This run uses the IHP SG13G2 PDK with a modified .lib file. The gates' delay, capacitance and power values were changed, so the results differ from those of the original IHP SG13G2. The other PDK files (.lef, .gds, wire RC) are unchanged.

## config.mk

```make
export PLATFORM = ihp-sg13g2
export DESIGN_NAME = rtc_bus_responder
export DESIGN_NICKNAME = d
export VERILOG_FILES = /design/src/rtl/rtc_pkg.sv /design/src/rtl/rtc_sync_edge.sv /design/src/rtl/rtc_bus_responder.sv
export SDC_FILE = /design/constraint.sdc
export NUM_CORES = 1
export LEC_CHECK = 0
export BUFFER_PORTS_ARGS = -buffer_cell sg13g2_buf_2
export CELL_PAD_IN_SITES_DETAIL_PLACEMENT = 0
export CELL_PAD_IN_SITES_GLOBAL_PLACEMENT = 1
export CORE_ASPECT_RATIO = 1.2
export CORE_MARGIN = 24
export CORE_UTILIZATION = 54
export CTS_BUF_LIST = sg13g2_buf_2 sg13g2_buf_4 sg13g2_buf_8
export DETAILED_ROUTE_END_ITERATION = 10
export GPL_ROUTABILITY_DRIVEN = 1
export GPL_TIMING_DRIVEN = 0
export LIB_FILES = /design/modified/sg13g2_stdcell_typ_1p20V_25C.lib
export PLACE_DENSITY_LB_ADDON = 0.3
export SYNTH_ARGS = -nofsm -noshare
export SYNTH_HDL_FRONTEND = slang
export SYNTH_SLANG_ARGS = --single-unit
```

## constraint.sdc

```tcl
create_clock -name clk -period 2.05 [get_ports clk]
set_clock_uncertainty 0.15 [all_clocks]
set_input_delay 0.3075 -clock clk [delete_from_list [all_inputs] [get_ports clk]]
set_output_delay 0.3075 -clock clk [all_outputs]
set_load 0.05 [all_outputs]
```

## src/rtl/rtc_pkg.sv

```systemverilog
// Shared types and constants for the RTC bus responder: FSM state encoding,
// default geometry and the watchdog limit.
package rtc_pkg;

  localparam int DATA_W_DFLT = 8;
  localparam int DEPTH_DFLT  = 16;
  localparam int WDOG_W      = 6;
  localparam int WDOG_MAX    = 63;

  typedef enum logic [2:0] {
    ST_IDLE    = 3'd0,
    ST_ADDR_PH = 3'd1,
    ST_ADDR_OK = 3'd2,
    ST_DATA_RD = 3'd3,
    ST_DATA_WR = 3'd4
  } state_e;

endpackage

```

## src/rtl/rtc_sync_edge.sv

```systemverilog
// Multi-flop synchronizer for one active-low bus control line, with a
// rising-edge pulse derived from the synchronized value.
module rtc_sync_edge #(
  parameter int SYNC_STAGES = 2
) (
  input  logic clk_i,
  input  logic rst_ni,
  input  logic d_i,
  output logic s_o,
  output logic rise_o
);

  logic [SYNC_STAGES-1:0] sync_q;
  logic                   prev_q;

  // Idle level of every strobe is high, so flops reset to 1 to avoid a false edge.
  always_ff @(posedge clk_i or negedge rst_ni) begin
    if (!rst_ni) begin
      sync_q <= '1;
      prev_q <= 1'b1;
    end else begin
      sync_q[0] <= d_i;
      for (int i = 1; i < SYNC_STAGES; i++) begin
        sync_q[i] <= sync_q[i-1];
      end
      prev_q <= sync_q[SYNC_STAGES-1];
    end
  end

  assign s_o    = sync_q[SYNC_STAGES-1];
  assign rise_o = sync_q[SYNC_STAGES-1] & ~prev_q;

endmodule

```

## src/rtl/rtc_bus_responder.sv

```systemverilog
// Responder for the multiplexed address/data RTC bus with a local register port.
// Optional build macro RTC_RESP_WATCHDOG_EN aborts transfers stuck for 63 cycles.
module rtc_bus_responder
  import rtc_pkg::*;
#(
  parameter  int DATA_W      = DATA_W_DFLT,
  parameter  int DEPTH       = DEPTH_DFLT,
  parameter  int SYNC_STAGES = 2,
  localparam int AW          = (DEPTH > 1) ? $clog2(DEPTH) : 1
) (
  input  logic              clk,
  input  logic              reset,
  input  logic              ad_n,
  input  logic              cs_n,
  input  logic              rd_n,
  input  logic              wr_n,
  input  logic [DATA_W-1:0] bus_in,
  output logic [DATA_W-1:0] bus_out,
  output logic              bus_oe,
  input  logic              loc_we,
  input  logic [AW-1:0]     loc_addr,
  input  logic [DATA_W-1:0] loc_wdata,
  output logic [DATA_W-1:0] loc_rdata,
  output logic              wr_strobe,
  output logic              rd_strobe,
  output logic [AW-1:0]     acc_addr,
  output logic              proto_err
);

  logic ad_s, cs_s, rd_s, wr_s;
  logic cs_rise, rd_rise, wr_rise, ad_rise_unused;

  rtc_sync_edge #(.SYNC_STAGES(SYNC_STAGES)) u_sync_ad (
    .clk_i(clk), .rst_ni(reset), .d_i(ad_n), .s_o(ad_s), .rise_o(ad_rise_unused));
  rtc_sync_edge #(.SYNC_STAGES(SYNC_STAGES)) u_sync_cs (
    .clk_i(clk), .rst_ni(reset), .d_i(cs_n), .s_o(cs_s), .rise_o(cs_rise));
  rtc_sync_edge #(.SYNC_STAGES(SYNC_STAGES)) u_sync_rd (
    .clk_i(clk), .rst_ni(reset), .d_i(rd_n), .s_o(rd_s), .rise_o(rd_rise));
  rtc_sync_edge #(.SYNC_STAGES(SYNC_STAGES)) u_sync_wr (
    .clk_i(clk), .rst_ni(reset), .d_i(wr_n), .s_o(wr_s), .rise_o(wr_rise));

  // Data pipeline matches the strobe synchronizer depth so bus_d lines up with *_s.
  logic [DATA_W-1:0] bus_pipe_q [SYNC_STAGES];
  logic [DATA_W-1:0] bus_d;

  always_ff @(posedge clk or negedge reset) begin
    if (!reset) begin
      for (int i = 0; i < SYNC_STAGES; i++) begin
        bus_pipe_q[i] <= '0;
      end
    end else begin
      bus_pipe_q[0] <= bus_in;
      for (int i = 1; i < SYNC_STAGES; i++) begin
        bus_pipe_q[i] <= bus_pipe_q[i-1];
      end
    end
  end

  assign bus_d = bus_pipe_q[SYNC_STAGES-1];

  state_e            state_q, state_d;
  logic [AW-1:0]     acc_addr_q;
  logic              addr_oor_q;
  logic [DATA_W-1:0] regs_q [DEPTH];
  logic [DATA_W-1:0] bus_out_q, loc_rdata_q;
  logic              bus_oe_q, wr_strobe_q, rd_strobe_q, proto_err_q;

  logic addr_latch, rd_start, rd_done, wr_commit, err_d, abort;
  logic loc_in_range;

  assign loc_in_range = (int'(loc_addr) < DEPTH);

`ifdef RTC_RESP_WATCHDOG_EN
  logic [WDOG_W-1:0] wdog_q, wdog_d;

  always_comb begin
    wdog_d = wdog_q + 1'b1;
    if (state_q == ST_IDLE || state_d != state_q) begin
      wdog_d = '0;
    end
  end

  always_ff @(posedge clk or negedge reset) begin
    if (!reset) begin
      wdog_q <= '0;
    end else begin
      wdog_q <= wdog_d;
    end
  end
`endif

  always_comb begin
    state_d    = state_q;
    addr_latch = 1'b0;
    rd_start   = 1'b0;
    rd_done    = 1'b0;
    wr_commit  = 1'b0;
    err_d      = 1'b0;
    abort      = 1'b0;
    case (state_q)
      ST_IDLE: begin
        if (!cs_s) begin
          if (ad_s) begin
            err_d = 1'b1;
          end else if (!wr_s) begin
            state_d = ST_ADDR_PH;
          end
        end
      end
      ST_ADDR_PH: begin
        if (!rd_s) begin
          err_d   = 1'b1;
          state_d = ST_IDLE;
        end else if (wr_rise || cs_rise) begin
          addr_latch = 1'b1;
          state_d    = ST_ADDR_OK;
        end
      end
      ST_ADDR_OK: begin
        if (!rd_s && !wr_s) begin
          err_d   = 1'b1;
          state_d = ST_IDLE;
        end else if (!cs_s) begin
          if (ad_s && !rd_s) begin
            rd_start = 1'b1;
            state_d  = ST_DATA_RD;
          end else if (ad_s && !wr_s) begin
            state_d = ST_DATA_WR;
          end else if (!ad_s && !wr_s) begin
            state_d = ST_ADDR_PH;
          end
        end
      end
      ST_DATA_RD: begin
        if (rd_rise || cs_rise) begin
          rd_done = 1'b1;
          err_d   = addr_oor_q;
          state_d = ST_IDLE;
        end
      end
      ST_DATA_WR: begin
        if (wr_rise || cs_rise) begin
          wr_commit = !addr_oor_q;
          err_d     = addr_oor_q;
          state_d   = ST_IDLE;
        end
      end
      default: state_d = ST_IDLE;
    endcase
`ifdef RTC_RESP_WATCHDOG_EN
    if (wdog_q == WDOG_W'(WDOG_MAX)) begin
      state_d    = ST_IDLE;
      addr_latch = 1'b0;
      rd_start   = 1'b0;
      rd_done    = 1'b0;
      wr_commit  = 1'b0;
      err_d      = 1'b1;
      abort      = 1'b1;
    end
`endif
  end

  always_ff @(posedge clk or negedge reset) begin
    if (!reset) begin
      state_q <= ST_IDLE;
    end else begin
      state_q <= state_d;
    end
  end

  // Bus write is applied after the local write so it wins on an address collision.
  always_ff @(posedge clk or negedge reset) begin
    if (!reset) begin
      for (int i = 0; i < DEPTH; i++) begin
        regs_q[i] <= '0;
      end
    end else begin
      if (loc_we && loc_in_range) begin
        regs_q[loc_addr] <= loc_wdata;
      end
      if (wr_commit) begin
        regs_q[acc_addr_q] <= bus_d;
      end
    end
  end

  always_ff @(posedge clk or negedge reset) begin
    if (!reset) begin
      acc_addr_q  <= '0;
      addr_oor_q  <= 1'b0;
      bus_out_q   <= '0;
      bus_oe_q    <= 1'b0;
      loc_rdata_q <= '0;
      wr_strobe_q <= 1'b0;
      rd_strobe_q <= 1'b0;
      proto_err_q <= 1'b0;
    end else begin
      wr_strobe_q <= wr_commit;
      rd_strobe_q <= rd_done;
      proto_err_q <= err_d;
      if (addr_latch) begin
        acc_addr_q <= bus_d[AW-1:0];
        addr_oor_q <= (int'(bus_d) >= DEPTH);
      end
      if (rd_start) begin
        bus_oe_q  <= 1'b1;
        bus_out_q <= addr_oor_q ? '0 : regs_q[acc_addr_q];
      end else if (rd_done || abort) begin
        bus_oe_q <= 1'b0;
      end
      loc_rdata_q <= loc_in_range ? regs_q[loc_addr] : '0;
    end
  end

  assign bus_out   = bus_out_q;
  assign bus_oe    = bus_oe_q;
  assign loc_rdata = loc_rdata_q;
  assign wr_strobe = wr_strobe_q;
  assign rd_strobe = rd_strobe_q;
  assign acc_addr  = acc_addr_q;
  assign proto_err = proto_err_q;

endmodule

```

## ihp-sg13g2_excerpts/config.mk

```make
# From ihp-sg13g2/config.mk (excerpt)
# The design's config.mk overrides what is set with ?=.
export DONT_USE_CELLS += \
sg13g2_lgcp_1 \
sg13g2_sighold \
sg13g2_slgcp_1 \
sg13g2_dfrbp_2
export IO_PLACER_V ?= Metal2
export IO_PLACER_H ?= Metal3
export CORE_MARGIN ?= 17.5
export PLACE_DENSITY ?= 0.65
export MIN_ROUTING_LAYER    ?= Metal2
export MAX_ROUTING_LAYER    ?= Metal5
```

## ihp-sg13g2_excerpts/tech.lef

```lef
# From ihp-sg13g2/lef/sg13g2_tech.lef (excerpt)
LAYER Metal2
  TYPE ROUTING ;
  DIRECTION VERTICAL ;
  PITCH 0.48 ;
  WIDTH 0.20 ;
END Metal2
LAYER Metal3
  TYPE ROUTING ;
  DIRECTION HORIZONTAL ;
  PITCH 0.42 ;
  WIDTH 0.20 ;
END Metal3
LAYER Metal4
  TYPE ROUTING ;
  DIRECTION VERTICAL ;
  PITCH 0.48 ;
  WIDTH 0.20 ;
END Metal4
LAYER Metal5
  TYPE ROUTING ;
  DIRECTION HORIZONTAL ;
  PITCH 0.42 ;
  WIDTH 0.20 ;
END Metal5
# From ihp-sg13g2/lef/sg13g2_stdcell.lef (excerpt)
SITE CoreSite
  CLASS CORE ;
  SIZE 0.48 BY 3.78 ;
END CoreSite
```

## ihp-sg13g2_excerpts/setRC.tcl

```tcl
# From ihp-sg13g2/setRC.tcl (excerpt)
# kohm/um and pF/um, for estimates until the routed wires are extracted.
set_layer_rc -layer Metal2 -resistance 2.53519E-03 -capacitance 1.69121E-04
set_layer_rc -layer Metal3 -resistance 1.54329E-03 -capacitance 1.82832E-04
set_layer_rc -layer Metal4 -resistance 6.31424E-04 -capacitance 1.66454E-04
set_layer_rc -layer Metal5 -resistance 6.84051E-04 -capacitance 8.57431E-05
set_wire_rc -signal -resistance 2.07259E-03 -capacitance 1.73072E-04
set_wire_rc -clock -resistance 2.48603E-03 -capacitance 1.44812E-04
```

## ihp-sg13g2_excerpts/modified/cells.lib

```liberty
/* modified .lib: these are not the original PDK's values */
/* Excerpt of the modified library that the flow read. It holds, for a selection of cell families,
   the type with the most total area after synthesis of the first run. Some cells of the worst setup
   path after layout of the first run are included. Some of that path's arcs have their delay table,
   with only the index points near the path's slews and loads. Of an arc's conditions, only those
   that set its delay on the path are kept. Further tables are examples, with their first few index
   points only. Everything else is left out. */
/* /design/modified/sg13g2_stdcell_typ_1p20V_25C.lib (modified) */
library (sg13g2_stdcell_typ_1p20V_25C) {
  delay_model : table_lookup;
  capacitive_load_unit (1,pf);
  leakage_power_unit : "1pW";
  time_unit : "1ns";
  voltage_unit : "1V";
  input_threshold_pct_fall : 50;
  input_threshold_pct_rise : 50;
  nom_voltage : 1.2;
  output_threshold_pct_fall : 50;
  output_threshold_pct_rise : 50;
  slew_lower_threshold_pct_fall : 20;
  slew_lower_threshold_pct_rise : 20;
  slew_upper_threshold_pct_fall : 80;
  slew_upper_threshold_pct_rise : 80;
  power_lut_template (POWER_7x7ds1) {
    variable_1 : input_transition_time;
    variable_2 : total_output_net_capacitance;
  }
  lu_table_template (TIMING_DELAY_7x7ds1) {
    variable_1 : input_net_transition;
    variable_2 : total_output_net_capacitance;
  }
  power_lut_template (passive_POWER_7x1ds1) {
    variable_1 : input_transition_time;
  }
  cell (sg13g2_a21oi_1) {
    area : 9.072;
    cell_leakage_power : 193.466;
    pin (Y) {
      direction : "output";
      function : "!((A1*A2)+B1)";
      timing () {
        related_pin : "A1";
        timing_sense : negative_unate;
        timing_type : combinational;
        cell_rise (TIMING_DELAY_7x7ds1) {
          index_1 ("0.0186, 0.0966");
          index_2 ("0.001, 0.0234, 0.039");
          values ( \
            "0.0722417, 0.275203, 0.413853", \
            "0.111878, 0.325189, 0.464493" \
          );
        }
      }
    }
    pin (A1) {
      direction : "input";
      capacitance : 0.00283308;
      rise_capacitance : 0.00280676;
      fall_capacitance : 0.0028594;
    }
    pin (A2) {
      direction : "input";
      capacitance : 0.00286652;
      rise_capacitance : 0.00291007;
      fall_capacitance : 0.00282297;
    }
    pin (B1) {
      direction : "input";
      capacitance : 0.00270559;
      rise_capacitance : 0.00277187;
      fall_capacitance : 0.00263932;
    }
  }
  cell (sg13g2_and2_1) {
    area : 9.072;
    cell_leakage_power : 295.862;
    pin (X) {
      direction : "output";
      function : "(A*B)";
      timing () {
        related_pin : "A";
        timing_sense : positive_unate;
        timing_type : combinational;
        cell_rise (TIMING_DELAY_7x7ds1) {
          index_1 ("0.0186, 0.0966");
          index_2 ("0.001, 0.0234, 0.039");
          values ( \
            "0.0948054, 0.193167, 0.255663", \
            "0.140837, 0.24059, 0.302977" \
          );
        }
      }
    }
    pin (A) {
      direction : "input";
      capacitance : 0.00213575;
      rise_capacitance : 0.00213727;
      fall_capacitance : 0.00213422;
    }
    pin (B) {
      direction : "input";
      capacitance : 0.00213034;
      rise_capacitance : 0.00217518;
      fall_capacitance : 0.0020855;
    }
  }
  cell (sg13g2_buf_1) {
    area : 7.2576;
    cell_leakage_power : 152.237;
    pin (X) {
      direction : "output";
      function : "A";
      internal_power () {
        related_pin : "A";
        rise_power (POWER_7x7ds1) {
          index_1 ("0.0186, 0.0966, 0.174");
          index_2 ("0.001, 0.0234, 0.039");
          values ( \
            "0.00902878, 0.00967658, 0.00965995", \
            "0.00860002, 0.00913099, 0.00925234", \
            "0.00866004, 0.00904956, 0.00906318" \
          );
        }
      }
    }
    pin (A) {
      direction : "input";
      capacitance : 0.00167491;
      rise_capacitance : 0.00169662;
      fall_capacitance : 0.0016532;
    }
  }
  cell (sg13g2_buf_2) {
    area : 9.072;
    pin (X) {
      direction : "output";
      function : "A";
      timing () {
        related_pin : "A";
        timing_sense : positive_unate;
        timing_type : combinational;
        cell_rise (TIMING_DELAY_7x7ds1) {
          index_1 ("0.0186, 0.0966");
          index_2 ("0.001, 0.0468, 0.078");
          values ( \
            "0.0655999, 0.147656, 0.198861", \
            "0.109405, 0.192726, 0.243875" \
          );
        }
      }
    }
    pin (A) {
      direction : "input";
      capacitance : 0.00193825;
      rise_capacitance : 0.00197062;
      fall_capacitance : 0.00190588;
    }
  }
  cell (sg13g2_dfrbpq_1) {
    area : 48.9888;
    cell_leakage_power : 893.403;
    pin (Q) {
      direction : "output";
      function : "IQ";
      timing () {
        related_pin : "CLK";
        timing_sense : non_unate;
        timing_type : rising_edge;
        cell_rise (TIMING_DELAY_7x7ds1) {
          index_1 ("0.0186, 0.0966, 0.174");
          index_2 ("0.001, 0.0234, 0.039");
          values ( \
            "0.250099, 0.35449, 0.423795", \
            "0.310213, 0.415523, 0.485014", \
            "0.351283, 0.4564, 0.525874" \
          );
        }
      }
    }
    pin (CLK) {
      direction : "input";
      capacitance : 0.00227114;
      rise_capacitance : 0.00243487;
      fall_capacitance : 0.00208012;
      internal_power () {
        rise_power (passive_POWER_7x1ds1) {
          index_1 ("0.0186, 0.0966");
          values ( \
            "0.0175644, 0.0169502" \
          );
        }
      }
    }
    pin (D) {
      direction : "input";
      capacitance : 0.00116409;
      rise_capacitance : 0.00115581;
      fall_capacitance : 0.00117237;
    }
    pin (RESET_B) {
      direction : "input";
      capacitance : 0.00417106;
      rise_capacitance : 0.0041792;
      fall_capacitance : 0.00416427;
    }
    ff (IQ,IQN) {
      clear : "RESET_B'";
      clocked_on : "CLK";
      next_state : "D";
    }
  }
  cell (sg13g2_inv_1) {
    area : 5.4432;
    cell_leakage_power : 104.585;
    pin (Y) {
      direction : "output";
      function : "!(A)";
      timing () {
        related_pin : "A";
        timing_sense : negative_unate;
        timing_type : combinational;
        cell_rise (TIMING_DELAY_7x7ds1) {
          index_1 ("0.0186, 0.0966, 0.174");
          index_2 ("0.001, 0.0234");
          values ( \
            "0.0335205, 0.138382", \
            "0.0649284, 0.207628", \
            "0.0806187, 0.262479" \
          );
        }
      }
    }
    pin (A) {
      direction : "input";
      capacitance : 0.0031542;
      rise_capacitance : 0.00321112;
      fall_capacitance : 0.00309728;
    }
  }
  cell (sg13g2_mux2_1) {
    area : 18.144;
    cell_leakage_power : 578.897;
    pin (X) {
      direction : "output";
      function : "(!S*A0)+(S*A1)";
      timing () {
        related_pin : "A0";
        timing_sense : positive_unate;
        timing_type : combinational;
        cell_fall (TIMING_DELAY_7x7ds1) {
          index_1 ("0.0186, 0.0966, 0.174");
          index_2 ("0.001, 0.0234");
          values ( \
            "0.134116, 0.23683", \
            "0.177721, 0.28194", \
            "0.210755, 0.318104" \
          );
        }
      }
      timing () {
        related_pin : "S";
        timing_sense : negative_unate;
        timing_type : combinational;
        when : "(A0 * !A1)";
        cell_fall (TIMING_DELAY_7x7ds1) {
          index_1 ("0.174, 0.3294, 0.6408, 1.263");
          index_2 ("0.001, 0.0234");
          values ( \
            "0.266707, 0.357631", \
            "0.308819, 0.399873", \
            "0.370415, 0.461502", \
            "0.455728, 0.547806" \
          );
        }
      }
      internal_power () {
        related_pin : "S";
        rise_power (POWER_7x7ds1) {
          index_1 ("0.0186, 0.0966");
          index_2 ("0.001, 0.0234");
          values ( \
            "0.00971214, 0.0101194", \
            "0.00961441, 0.010001" \
          );
        }
      }
    }
    pin (A0) {
      direction : "input";
      capacitance : 0.00305861;
      rise_capacitance : 0.00310531;
      fall_capacitance : 0.00301189;
    }
    pin (A1) {
      direction : "input";
      capacitance : 0.00317307;
      rise_capacitance : 0.00321959;
      fall_capacitance : 0.00312655;
    }
    pin (S) {
      direction : "input";
      capacitance : 0.00555534;
      rise_capacitance : 0.00560625;
      fall_capacitance : 0.00550443;
    }
  }
  cell (sg13g2_nand2_1) {
    area : 7.2576;
    cell_leakage_power : 177.928;
    pin (Y) {
      direction : "output";
      function : "!(A*B)";
      timing () {
        related_pin : "A";
        timing_sense : negative_unate;
        timing_type : combinational;
        cell_fall (TIMING_DELAY_7x7ds1) {
          index_1 ("0.174, 0.3294");
          index_2 ("0.001, 0.0234, 0.039");
          values ( \
            "0.0670882, 0.205222, 0.275594", \
            "0.0850007, 0.262298, 0.344854" \
          );
        }
      }
    }
    pin (A) {
      direction : "input";
      capacitance : 0.00222217;
      rise_capacitance : 0.00225428;
      fall_capacitance : 0.00219005;
    }
    pin (B) {
      direction : "input";
      capacitance : 0.00229315;
      rise_capacitance : 0.00238394;
      fall_capacitance : 0.00220235;
    }
  }
  cell (sg13g2_nor2_1) {
    area : 7.2576;
    cell_leakage_power : 179.115;
    pin (Y) {
      direction : "output";
      function : "!(A+B)";
      timing () {
        related_pin : "A";
        timing_sense : negative_unate;
        timing_type : combinational;
        cell_rise (TIMING_DELAY_7x7ds1) {
          index_1 ("0.0966, 0.174");
          index_2 ("0.001, 0.0234, 0.039");
          values ( \
            "0.122692, 0.381555, 0.550006", \
            "0.146735, 0.432337, 0.602937" \
          );
        }
      }
    }
    pin (A) {
      direction : "input";
      capacitance : 0.00231092;
      rise_capacitance : 0.00228926;
      fall_capacitance : 0.00233258;
    }
    pin (B) {
      direction : "input";
      capacitance : 0.00221849;
      rise_capacitance : 0.00227451;
      fall_capacitance : 0.00216246;
    }
  }
  cell (sg13g2_o21ai_1) {
    area : 9.072;
    cell_leakage_power : 353.326;
    pin (Y) {
      direction : "output";
      function : "!((A1+A2)*B1)";
      timing () {
        related_pin : "A1";
        timing_sense : negative_unate;
        timing_type : combinational;
        cell_rise (TIMING_DELAY_7x7ds1) {
          index_1 ("0.0186, 0.0966, 0.174");
          index_2 ("0.001, 0.0234");
          values ( \
            "0.0922413, 0.308605", \
            "0.131581, 0.353324", \
            "0.15716, 0.391596" \
          );
        }
      }
    }
    pin (A1) {
      direction : "input";
      capacitance : 0.00370871;
      rise_capacitance : 0.0038106;
      fall_capacitance : 0.00360681;
    }
    pin (A2) {
      direction : "input";
      capacitance : 0.00367466;
      rise_capacitance : 0.00388029;
      fall_capacitance : 0.00346903;
    }
    pin (B1) {
      direction : "input";
      capacitance : 0.00353059;
      rise_capacitance : 0.00362958;
      fall_capacitance : 0.0034316;
    }
  }
  cell (sg13g2_or2_1) {
    area : 9.072;
    cell_leakage_power : 174.64;
    pin (X) {
      direction : "output";
      function : "(A+B)";
      timing () {
        related_pin : "A";
        timing_sense : positive_unate;
        timing_type : combinational;
        cell_rise (TIMING_DELAY_7x7ds1) {
          index_1 ("0.0186, 0.0966, 0.174");
          index_2 ("0.001, 0.0234, 0.039");
          values ( \
            "0.0698947, 0.151703, 0.20556", \
            "0.115978, 0.198435, 0.252357", \
            "0.145696, 0.229231, 0.283103" \
          );
        }
      }
    }
    pin (A) {
      direction : "input";
      capacitance : 0.00190094;
      rise_capacitance : 0.00189366;
      fall_capacitance : 0.00190821;
    }
    pin (B) {
      direction : "input";
      capacitance : 0.00176878;
      rise_capacitance : 0.0018087;
      fall_capacitance : 0.00172886;
    }
  }
}
```

The following results are with the modified .lib, not the original.
# Word-level counts from Yosys, hierarchy flattened
# Cells that the tools add are included.
# totals
ff_bits	183
word_cells	122
rom_bits	0
latch_bits	0
input_bits	27
mem_count	0
ram_bits	0
# op_classes
n_bitwise	8
div_mod_pow	0
addsub	0
n_eq_ne	12
mux	48
multipliers	0
n_reduce_logical	15
shift	0
order_cmp	5
# ops
cell	count
$bwmux 128	2
$mux 128	2
$bmux 8 s4	2
$demux 8 s4	2
$mux 8	7
$mux 3	12
$mux 1	19
$pmux 3 s5	1
$ge 5x5->1 const B	2
$lt 5x1->1 const B	2
$ne 2x2->1 const B	5
$not 4->5	2
$ge 8x5->1 const B	1
$reduce_and 8->1	1
$eq 3x2->1 const B	2
$logic_and 1x1->1	6
$ne 3x3->1 const B	2
$ne 5x5->1 const B	1
$pmux 1 s5	1
$logic_not 1->1	4
$and 1x1->1	3
$eq 3x1->1 const B	1
$eq 3x3->1 const B	1
$logic_not 3->1	1
3 further kinds	6

# Logic depth before layout (Yosys ltp)
# Gate-level depths: netlist of the first run.
# depth
word_depth	9
mapped_depth	8

# Cells and area by module
# A second synthesis of the first run with hierarchy kept.
# unflattened
hier_cells	758
hier_area_um2	19214.5
# by_module_without_submodules
module	seq_area_each_um2	area_per_inst_um2	cells_each	instances
rtc_bus_responder	8426.1	18532.3	734	1
rtc_sync_edge	147.0	170.6	6	4

# Worst setup path before layout of the first run
# OpenSTA, ideal clock, no wires.
# synth_path
path_type	register to register
start	register acc_addr_q[3] (netlist: acc_addr[3])
end	register bus_out_q[1] (netlist: bus_out[1])
setup_slack_ns	-0.075
required_ns	1.695
stages_incl_launch_ff	7
synth_period_minus_slack_ns	2.125
arrival_time_ns	1.770
path_cell_list	dfrbpq_1 buf_4 buf_4 mux4_1 mux4_1 inv_1 o21ai_1
# synth_between
elab_chain_len	5
# synth_lines
item	line	source
from (decl)	rtc_bus_responder.sv:62	logic [AW-1:0] acc_addr_q;
from (signal assigned)	rtc_bus_responder.sv:202	acc_addr_q <= bus_d[AW-1:0];
$not 4->5 (implied by the code)	rtc_bus_responder.sv:207	bus_out_q <= addr_oor_q ? '0 : regs_q[acc_addr_q];
$bmux 8 s4	rtc_bus_responder.sv:207	
$mux 8 (implied by the code) (2 in series)	rtc_bus_responder.sv:207	
$mux 8	rtc_bus_responder.sv:207	
to (signal assigned)	rtc_bus_responder.sv:207	
to (decl)	rtc_bus_responder.sv:65	logic [DATA_W-1:0] bus_out_q, loc_rdata_q;
# No other way between the ends. The select of a mux whose other input is x is not followed.
# A chain may end at the register's enable or synchronous reset.

# Worst setup path after layout of the first run
# layout_path
start	input port loc_addr[1]
end	register regs_q[42] (netlist bit)
# layout_between
elab_chain_len	9
# layout_lines
item	line	source
from (decl)	rtc_bus_responder.sv:21	input logic [AW-1:0] loc_addr,
$not 4->5 (implied by the code) (*)	rtc_bus_responder.sv:179	regs_q[loc_addr] <= loc_wdata;
$ge 5x5->1 (implied by the code) or $lt 5x1->1 (tied branches)	rtc_bus_responder.sv:179	
$logic_and 1x1->1 (implied by the code)	rtc_bus_responder.sv:179	
$mux 8 (implied by the code)	rtc_bus_responder.sv:179	
$demux 8 s4 (*)	rtc_bus_responder.sv:179	
$bwmux 128 (*)	rtc_bus_responder.sv:179	
$mux 128 (*)	rtc_bus_responder.sv:178	if (loc_we && loc_in_range) begin
$bwmux 128	rtc_bus_responder.sv:182	regs_q[acc_addr_q] <= bus_d;
$mux 128 (*)	rtc_bus_responder.sv:181	if (wr_commit) begin
to (signal, indexed assignment)	rtc_bus_responder.sv:179	
to (signal, indexed assignment)	rtc_bus_responder.sv:182	
to (decl)	rtc_bus_responder.sv:64	logic [DATA_W-1:0] regs_q [DEPTH];
# Mark *: on every way between the ends. The rest lies on a longest branch, timed or not.

# Cells and area after synthesis of the first run, for the excerpt's cell types
# synth_cells_by_type
lib_cell	count	total_area_um2
dfrbpq_1	183	8965.0
mux2_1	263	4771.9
buf_1	58	420.9
buf_2	27	244.9
o21ai_1	15	136.1
nand2_1	17	123.4
nor2_1	17	123.4
inv_1	16	87.1
a21oi_1	5	45.4
and2_1	2	18.1
or2_1	2	18.1
other types (21)	151	3969.8
total	756	18924.1

# Slew, load and delay along the final worst setup path of the first run
# Loads are pin plus wire capacitance. Wire resistance can move a delay away from a plain table lookup.
# layout_launch
path_type	input to register
input_arrival_ns	0.3075
# layout_path_arcs
lib_cell	arc	edge_in_out	input_wire_delay_ns	input_transition_ns	load_pF	arc_delay_ns	out_arrival_ns
buf_2	A -> X	rise -> rise	0.0000	0.0001	0.0218	0.0920	0.3995
buf_1	A -> X	rise -> rise	0.0004	0.0625	0.0584	0.2711	0.6710
nand2_1	A -> Y	rise -> fall	0.0008	0.2828	0.0171	0.1988	0.8705
nor2_1	A -> Y	fall -> rise	0.0002	0.1620	0.0025	0.1615	1.0323
buf_1	A -> X	rise -> rise	0.0000	0.1033	0.1074	0.4492	1.4815
mux2_1	S -> X	rise -> fall	0.0022	0.5134	0.0071	0.3701	1.8537
mux2_1	A0 -> X	fall -> fall	0.0001	0.0684	0.0065	0.1874	2.0412
# layout_path_end
arrival_time_ns	2.0413
required_ns	2.0400
setup_slack_ns	-0.0013

The following results are with the modified .lib, not the original.
==> metrics.csv, run 1 <==
stage,metric,value,unit
run_status,status,"complete, but fails checks",
run_status,failing checks,"max-fanout violations, negative setup slack",
power,Leakage,2359,nW
logic_synthesis,Post-Syn Nets,783,
logic_synthesis,mux share of post-synthesis cell area,0.4132,
sta,Tmin final,2.051,ns
sta,Slew Limit Fails,0,
logic_synthesis,Post-Syn Area,18920,µm²
critical_path,CP Class,in2reg,
clocking,worst skew pair latency,0.35,ns
floorplanning,CORE AREA,34230,µm²
global_route,largest net degree at the start of global routing,17,
route,Vias/cell,7.682,
critical_path,R2R Path Start,state_q[2],
flow_run,max cap viols,0,
sta,unrepaired setup endpoints after global routing,yes,
min_path,Hold WC Path Type,reg2reg,
global_route,first-pass GRT wire length,65890,µm
logic_synthesis,synth warn,1,
power,power per standard cell area,817.1,nW/µm²
global_route,vias in the first global route,7475,
sta,Final period util,1.001,
global_route,Metal4 GRT Util,0.01326,
floorplanning,Well Taps,0,
clocking,Clock Tree Root,buf_8,
logic_synthesis,top-count cell post-synth,mux2_1,
clocking,"Clk pin slew, worst setup/hold paths",0.03,ns
min_path,WHS Path Cells,0,
logic_synthesis,register bit count reported by yosys,183,
min_path,worst hold start,u_sync_ad.sync_q[0],
route,Metal2 Routed Length,23500,µm
floorplanning,io pins,51,
clocking,H-tree Lvls,5,
place,port buffer count,38,
logic_synthesis,sequential area share after synthesis,0.4737,
route,Metal3 WL,19460,µm
logic_synthesis,syn_area_per_cell,25.03,µm²
critical_path,CP Capture Type,register,
logic_synthesis,main combinational cell family by area after synthesis,multiplexers,
place,hpwl dp,31820,µm
floorplanning,Die H,253.1,µm
finish,final-stage net count,984,
clocking,CTS Buf Count,49,
logic_synthesis,largest area contributor in the netlist,dfrbpq_1,
clocking,CTS tree,built,
global_route,Metal2 GRT Util,0.2767,
sta,final hold viol count,0,
sta,"crit path setup slack, layout",-0.001335,ns
global_route,Metal3 Track Usage GR,0.1636,
min_path,Worst Hold Path EP,u_sync_ad.sync_q[1],
place,Final GP Congestion,0.4984,
logic_synthesis,compound-gate portion of the synthesized area,0.01131,
sta,f_max,487.5,MHz
route,drt wl/cell,48.02,µm
critical_path,worst-path fanout max,8,
floorplanning,die area,55390,µm²
critical_path,reg-to-reg setup timing slack,0.01,ns
logic_synthesis,post-synthesis simple-gate area fraction,0.04516,
clocking,Clock Sinks,183,
logic_synthesis,Commonest cells post-synth,"mux2_1, dfrbpq_1, mux4_1",
power,Max VDD drop,8.603,mV
logic_synthesis,ys flop type,dfrbpq_1,
route,# DRC,0,
route,DR iter-0 viols,658,
finish,antenna cells,0,
logic_synthesis,Synth area leaders,"dfrbpq_1, mux2_1, mux4_1, buf_1, buf_2",
finish,FILL cells,1540,
finish,area grow syn2layout,15.70,%
critical_path,R2R Path End,regs_q[59],
logic_synthesis,xor and xnor area share after synthesis,0,
route,DRT Pass-1 Iters,5,
power,Tot Pwr,17.89,mW
global_route,busiest grt layer,Metal2,
sta,"Setup violations, final",1,
critical_path,r2r worst-path depth,8,
route,DR WL Metal4,3224,µm
logic_synthesis,post-synth top area share,0.4737,
route,final WL,46290,µm
logic_synthesis,Syn Inst Count,756,
floorplanning,Row Count,53,
critical_path,startpoint types,primary input,
critical_path,CP Data Arrival Time,2.04,ns
finish,share of post-route cells with drive strength above 1,0.2012,
place,pre-CTS setup slack,-1.126,ns
global_route,global route overflow,0,
route,post-route ant nets,0,
global_route,initial antenna violation count,0,
floorplanning,die width,218.9,µm
critical_path,CP required,2.04,ns
route,routed vias,7405,
clocking,Clock Path Buffers,3,
logic_synthesis,post-synth cell types,32,
sta,Slew @ Worst Pin,0.7109,ns
global_route,Total Routing Usage GR,0.1101,
sta,pins over their fanout limit,1,
sta,slew margin rel.,0.7165,
floorplanning,Initial Util,0.5528,
==> worst max-delay path, cell delays in order <==
cell and delay [ns]:
buf_2 0.09, buf_1 0.27, nand2_1 0.20, nor2_1 0.16, buf_1 0.45, mux2_1 0.37, mux2_1 0.19
==> registers in the layout (all words and copies together), names as in the netlist, 3 cells and up <==
register	count
regs_q	128
bus_d	8
bus_out	8
bus_pipe_q	8
loc_rdata	8
acc_addr	4
state_q	3
==> cell usage in the layout (no fill, tap or decap), types with 2 or more instances in the layout <==
master           n
buf_1          136
inv_1           13
dfrbpq_1       176
buf_2           63
dfrbpq_2         7
nand3b_1         3
nor2b_2          6
mux2_1         263
a22oi_1          3
nand2b_1         7
nor2b_1          4
nor2_1          15
mux4_1          80
nor3_1           8
buf_8           66
inv_2            3
nor3_2           6
nor2_2           8
or2_1            2
o21ai_1         15
buf_16           4
nand2_1         17
and2_1           2
buf_4           28
nand4_1          3
a21oi_1          5
dlygate4sd3_1   12
nand3_1          2
==> power by group <==
part	internal [mW]	switching, mW
sequential	9.33	0.419
combinational	2.60	1.62
clock	3.01	0.920
total	14.9	2.96
==> cell type report <==
type / count / area (µm²) / share of cell area
sequential: 183 / 8978 / 0.4100
multi-input combinational: 456 / 8925 / 0.4076
timing repair buffer: 153 / 1555 / 0.07102
clock buffer: 58 / 1286 / 0.05876
buffer: 98 / 1058 / 0.04831
inverter: 16 / 92.53 / 0.004226
==> what timing repair did <==
action                                 4_1_cts  5_1_grt
resized for setup                           61       28
setup buffers                               15       17
setup endpoints to repair                  147      137
pin swaps                                    7       14
hold buffers                                12        0
endpoints found under the hold margin       12        0
==> metrics by stage <==
stage                 util  setup TNS, ns  cell area (µm²)  hold WS [ns]  cells
floorplan                -              0            18930        0.1469    756
global placement    0.5630        -218.81            19270        0.1474    794
detailed placement  0.5782         -95.05            19800        0.1481    866
CTS                 0.6319        -0.1383            21630        0.1610    948
global route        0.6395         -2.157            21890        0.1637    964
finish              0.6395      -0.001335            21890        0.1614    964
==> how the worst max path moves through the flow <==
stage,slack (ns),to,cells after the start,startpoint
floorplan,0.08,bus_out[1],6,acc_addr[3]
global placement,-1.22,state_q[0],1,reset
detailed placement,-1.13,regs_q[35],8,acc_addr[3]
CTS,-0.03,regs_q[59],8,state_q[0]
global route,-0.12,regs_q[59],8,state_q[2]
finish,-0.001,regs_q[42],7,loc_addr[1]
==> layer usage <==
layer / share of wire / vias to the layer above
Metal2: 0.51 / 3629
Metal4: 0.070 / 7
Metal1: - / 3416
Metal3: 0.42 / 353
Metal5: 0.0023 / -
==> kinds of logic after synthesis <==
kind of cell	after synthesis
buffers and inverters	117
DFF	183
and+or+nand+nor	90
muxes	343
AOI/OAI and AO/OA	23
Power figures use the tool's default switching activity.
==> run 2: changes to the inputs <==
GPL_TIMING_DRIVEN = not set   (was 0)
PLACE_DENSITY = 0.84   (was not set)
PLACE_DENSITY_LB_ADDON = not set   (was 0.3)
The following results are with the modified .lib, not the original.
==> run 2 against run 1 <==
The run still ends with max-fanout violations, negative setup slack unresolved. Count of clock-buffer cells in the layout grew 2. Worst hold slack lost 0.0013 ns. Flip-flop and latch count is the same. Core utilization grew 1.3 points. Wire length shrank 4.6%. First-iteration DRC count shrank 16%. Die area is the same. Cell count grew 5.6%. Power shrank 2.1%. Register-to-register slack lost 0.20 ns. Sequential power grew 0.6%. Clock power is essentially flat. Critical path type is now reg2reg. Critical endpoint is now regs_q[15].
==> metrics.csv, run 2 (synthesis gave the netlist of run 1 again) <==
stage,metric,value,unit,change
run_status,status,"complete, but fails checks",,
run_status,failing checks,"max-fanout violations, negative setup slack",,
critical_path,R2R Path Start,state_q[0],,
global_route,vias in the first global route,7637,,+2.2%
place,hpwl dp,32820,µm,+3.2%
clocking,CTS Buf Count,49,,unchanged
finish,"commonest cells after routing, fill and taps aside","mux2_1, dfrbpq_1, buf_1",,
critical_path,CP Capture Type,register,,
critical_path,Worst Setup SP,state_q[0],,
critical_path,worst-path fanout max,3,,-5
clocking,Clock Tree Root,buf_8,,
sta,"Setup violations, final",84,,+83
power,Leakage,2303,nW,-2.3%
power,power per standard cell area,783.7,nW/µm²,-4.1%
finish,FILL cells,1474,,-4.3%
global_route,initial antenna violation count,0,,unchanged
route,# DRC,0,,unchanged
min_path,Hold WC Path Type,reg2reg,,
clocking,Clock Path Buffers,3,,unchanged
place,Final GP Congestion,0.5093,,+2.2%
floorplanning,Row Count,53,,unchanged
sta,unrepaired setup endpoints after global routing,yes,,
finish,antenna cells,0,,unchanged
route,drt wl/cell,43.36,µm,-9.7%
global_route,Total Routing Usage GR,0.1022,,-0.007948
floorplanning,CORE AREA,34230,µm²,unchanged
place,placed cell areas,19980,µm²,+0.94%
sta,Slew @ Worst Pin,0.4240,ns,-0.2869 ns
sta,Final period util,1.091,,+0.09001
floorplanning,Die H,253.1,µm,unchanged
route,routed vias,7631,,+3.1%
place,port buffer count,50,,+32%
critical_path,CP required,2.04,ns,about the same
route,Vias/cell,7.496,,-2.4%
finish,Finished Cell Area,22340,µm²,+2.0%
global_route,largest net degree at the start of global routing,17,,unchanged
power,Tot Pwr,17.51,mW,-2.1%
sta,"crit path setup slack, layout",-0.1859,ns,-0.1845 ns
clocking,"Clk pin slew, worst setup/hold paths",0.03,ns,about the same
clocking,worst skew pair latency,0.35,ns,about the same
finish,Register Area,8969,µm²,-0.10%
sta,hold slack,0.1601,ns,-0.001262 ns
finish,final-stage net count,1036,,+5.3%
finish,Multi-input gate area,8947,µm²,+0.24%
sta,TNS Setup,-7.587,ns,-7.586 ns
flow_run,max cap viols,0,,unchanged
clocking,Clock Sinks,183,,unchanged
route,DR iter-0 viols,555,,-16%
floorplanning,die width,218.9,µm,unchanged
sta,pins over their fanout limit,1,,unchanged
route,final WL,44140,µm,-4.6%
clocking,CTS tree,built,,
floorplanning,Well Taps,0,,unchanged
critical_path,CP Data Arrival Time,2.22,ns,+0.18 ns
power,Max VDD drop,7.384,mV,-14%
route,post-route ant nets,0,,unchanged
critical_path,startpoint types,register,,
finish,max FFs per register,128,,unchanged
floorplanning,io pins,51,,unchanged
sta,f_max,447.3,MHz,-8.3%
critical_path,CP Class,reg2reg,,
sta,Slew Limit Fails,0,,unchanged
finish,"commonest non-fill, non-tap cell in the layout",mux2_1,,
sta,slew margin rel.,0.8309,,+0.1144
floorplanning,Initial Util,0.5528,,unchanged
global_route,global route overflow,0,,unchanged
floorplanning,die area,55390,µm²,unchanged
sta,Tmin final,2.236,ns,+0.1845 ns
finish,Biggest register,regs_q,,
finish,share of post-route cells with drive strength above 1,0.2269,,+0.02567
sta,final hold viol count,0,,unchanged
min_path,worst hold start,bus_pipe_q[8],,
global_route,first-pass GRT wire length,62850,µm,-4.6%
route,DRT Pass-1 Iters,5,,unchanged
clocking,H-tree Lvls,5,,unchanged
finish,area grow syn2layout,18.04,%,
==> run 2: changes by cell type in the layout (fill, tap and decap cells not counted), sizes merged <==
cell,change
buf,+54
==> run 2: timing repair <==
action                                  in CTS  in global routing
cloned                                       0                  0
endpoints found under the setup margin      45                143
endpoints found under the hold margin       12                  0
pin swaps                                    7                 20
setup buffers                               15                 28
hold buffers                                12                  0
gates resized for setup                     12                 86
==> run 2: cell type report <==
class	instances	area share
repair buffers	303	0.1357
inverters	16	0.003899
clock buffers	60	0.05840
flip-flops and latches	183	0.4015
multi-input cells	456	0.4005
==> run 2: stage by stage <==
step / setup WS, ns / utilization / std cells
after detailed placement: -0.3008 / 0.5836 / 908
after CTS: -0.01635 / 0.6325 / 994
after global routing: -0.3523 / 0.6525 / 1018
final: -0.1859 / 0.6525 / 1018
after floorplan: 0.07540 / - / 756
after global placement: -0.1557 / 0.5836 / 908
==> run 2: final timing paths <==
check | to | slack (ns) | cells after the start
max in group asynchronous | u_sync_wr.prev_q | 0.81 | 3
hold / removal | bus_d[0] | 0.16 | 0
setup / recovery | regs_q[15] | -0.19 | 7
hold reg to reg | bus_d[0] | 0.16 | 0
setup reg to reg | regs_q[15] | -0.19 | 7
min in group asynchronous | regs_q[19] | 0.40 | 2
==> run 2: per-layer routing <==
layer | track usage | vias up | routed length, µm
Metal5 | 0 | - | 86
Metal4 | 0.009104 | 9 | 3446
Metal3 | 0.1482 | 364 | 17720
Metal2 | 0.2645 | 3706 | 22890
Metal1 | - | 3552 | -
==> run 2: critical path, cell delays in order, from the launching register on <==
cell	delay, ns
dfrbpq_1	0.29
nand2b_2	0.13
nor3_2	0.30
nand4_1	0.31
buf_2	0.19
nor2_2	0.25
buf_8	0.18
mux2_1	0.22
==> run 2: report_power, final <==
group	total, mW	internal [mW]	switching (mW)
combinational	3.75	2.30	1.44
sequential	9.81	9.32	0.488
clock	3.95	3.03	0.916
==> run 3: changes to the inputs <==
CORE_ASPECT_RATIO = 0.75   (was 1.2)
SETUP_SLACK_MARGIN = 0.05   (was not set)
The following results are with the modified .lib, not the original.
==> run 3 against run 2 <==
The flow still finishes with violations (max-fanout violations, negative setup slack). Combinational power hardly changed. Wire length is 5.1% lower. First-iteration DRC count is 16% lower. Fmax is 7.5% higher. Critical endpoint is now regs_q[58]. Largest cell class unchanged.
==> metrics.csv, run 3 (synthesis gave the netlist of run 1 again) <==
stage,metric,value,unit,change
run_status,status,"complete, but fails checks",,
run_status,failing checks,"max-fanout violations, negative setup slack",,
place,Cells after DPL,890,,-2.0%
finish,antenna cells,0,,unchanged
finish,max FFs per register,128,,unchanged
sta,Final period util,1.014,,-0.07638
route,routed vias,7317,,-4.1%
clocking,Clock Sinks,183,,unchanged
floorplanning,die width,264.2,µm,+21%
finish,share of post-route cells with drive strength above 1,0.2137,,-0.01321
finish,Biggest register,regs_q,,
finish,Multi-input gate area,8930,µm²,-0.18%
clocking,worst skew pair latency,0.34,ns,about the same
critical_path,CP Capture Type,register,,
global_route,first-pass GRT wire length,61460,µm,-2.2%
finish,Register Area,8969,µm²,unchanged
clocking,Clock Path Buffers,3,,unchanged
critical_path,R2R Path Start,state_q[0],,
finish,"non-filler cells, final",978,,-3.9%
flow_run,max cap viols,0,,unchanged
clocking,CTS Buf Count,49,,unchanged
critical_path,cell chain of the critical path,nand2b_2 -> or3_1 -> nor3_2 -> nor2b_2 -> buf_8 -> mux2_1,,
sta,unrepaired setup endpoints after global routing,yes,,
route,Vias/cell,7.482,,-0.19%
sta,Tmin final,2.079,ns,-0.1566 ns
place,hpwl dp,31670,µm,-3.5%
floorplanning,io pins,51,,unchanged
critical_path,Worst Setup SP,state_q[0],,
power,power per standard cell area,803.1,nW/µm²,+2.5%
route,post-route ant nets,0,,unchanged
route,drt wl/cell,42.85,µm,-1.2%
finish,area grow syn2layout,15.35,%,
sta,f_max,480.9,MHz,+7.5%
critical_path,CP max stage cell,nor2b_2,,
power,Leakage,2386,nW,+3.6%
finish,FILL cells,1524,,+3.4%
place,port buffer count,50,,unchanged
route,# DRC,0,,unchanged
clocking,"Clk pin slew, worst setup/hold paths",0.03,ns,about the same
min_path,Hold WC Path Type,reg2reg,,
global_route,Total Routing Usage GR,0.09840,,-0.003756
min_path,worst hold start,bus_pipe_q[13],,
sta,Slew @ Worst Pin,0.4863,ns,+0.06234 ns
sta,"crit path setup slack, layout",-0.02927,ns,+0.1566 ns
sta,"Setup violations, final",6,,-93%
clocking,H-tree Lvls,5,,unchanged
critical_path,CP Data Arrival Time,2.07,ns,-0.15 ns
floorplanning,CORE AREA,34290,µm²,+0.17%
route,final WL,41900,µm,-5.1%
critical_path,Crit path max-delay family,simple AND/OR/NAND/NOR gates,,
floorplanning,Well Taps,0,,unchanged
clocking,Clock Tree Root,buf_8,,
finish,"commonest non-fill, non-tap cell in the layout",mux2_1,,
floorplanning,Row Count,42,,-21%
route,DRT Pass-1 Iters,5,,unchanged
global_route,vias in the first global route,7650,,+0.17%
sta,slew margin rel.,0.8061,,-0.02486
critical_path,Critical path buffers and inverters,1,,-1
floorplanning,Die H,210.1,µm,-17%
clocking,CTS tree,built,,
critical_path,CP Class,reg2reg,,
critical_path,CP required,2.04,ns,about the same
sta,TNS Setup,-0.07854,ns,+7.508 ns
finish,"commonest cells after routing, fill and taps aside","mux2_1, dfrbpq_1, buf_1",,
floorplanning,Initial Util,0.5519,,-0.0009359
sta,final hold viol count,0,,unchanged
critical_path,worst-path fanout max,5,,+2
route,DR iter-0 viols,464,,-16%
power,Max VDD drop,6.939,mV,-6.0%
sta,pins over their fanout limit,1,,unchanged
finish,final-stage net count,996,,-3.9%
place,Final GP Congestion,0.5320,,+4.5%
global_route,largest net degree at the start of global routing,17,,unchanged
sta,Slew Limit Fails,0,,unchanged
global_route,global route overflow,0,,unchanged
global_route,initial antenna violation count,0,,unchanged
floorplanning,die area,55510,µm²,+0.20%
critical_path,startpoint types,register,,
critical_path,max incr delay on CP,0.41,ns,+0.10 ns
## run 3: cell type report
class / instances / share of cell area
clock buffer: 60 / 0.05976
inverter: 16 / 0.004156
multi-input combinational: 456 / 0.4091
sequential: 183 / 0.4109
timing repair buffer: 263 / 0.1161
## run 3: metrics by stage
step	hold WS (ns)	power, mW	util	area (µm²)	worst slack (ns)
global route	0.1629	17.92	0.6366	21830	-0.1042
floorplan	0.1469	12.58	-	18930	0.07540
finish	0.1582	17.53	0.6366	21830	-0.02927
detailed placement	0.1481	13.42	0.5778	19820	-0.1208
global placement	0.1487	13.27	0.5778	19820	-0.1011
CTS	0.1581	17.36	0.6244	21410	0.02938
## run 3: repair_timing
action	CTS	global route
hold buffers	12	0
setup buffers	2	14
endpoints found under the setup margin	75	129
endpoints found under the hold margin	12	0
pin swaps	1	8
resized for setup	20	54
## run 3: worst paths after layout
check	end	slack (ns)	depth (start not counted)
worst max-delay path	regs_q[58]	-0.03	6
worst min-delay path	bus_d[5]	0.16	0
worst max register to register	regs_q[58]	-0.03	6
worst min register to register	bus_d[5]	0.16	0
max in group asynchronous	regs_q[28]	0.73	4
min in group asynchronous	loc_rdata[7]	0.37	2
## run 3: power breakdown
| part | total [mW] | switching, mW | internal, mW |
|---|---|---|---|
| registers | 9.83 | 0.511 | 9.32 |
| logic | 3.75 | 1.41 | 2.33 |
| clock network | 3.95 | 0.916 | 3.03 |
## run 3: routing by layer
layer   part of all wire  wire [µm]  track usage
Metal3              0.46      19070       0.1631
Metal5           0.00079         33            0
Metal4             0.047       1988     0.002317
Metal2              0.50      20810       0.2349
## run 3: worst reg2reg max path, stage by stage, from the launching register on
cell and delay, ns:
dfrbpq_1 0.27, nand2b_2 0.14, or3_1 0.25, nor3_2 0.25, nor2b_2 0.41, buf_8 0.17
mux2_1 0.24
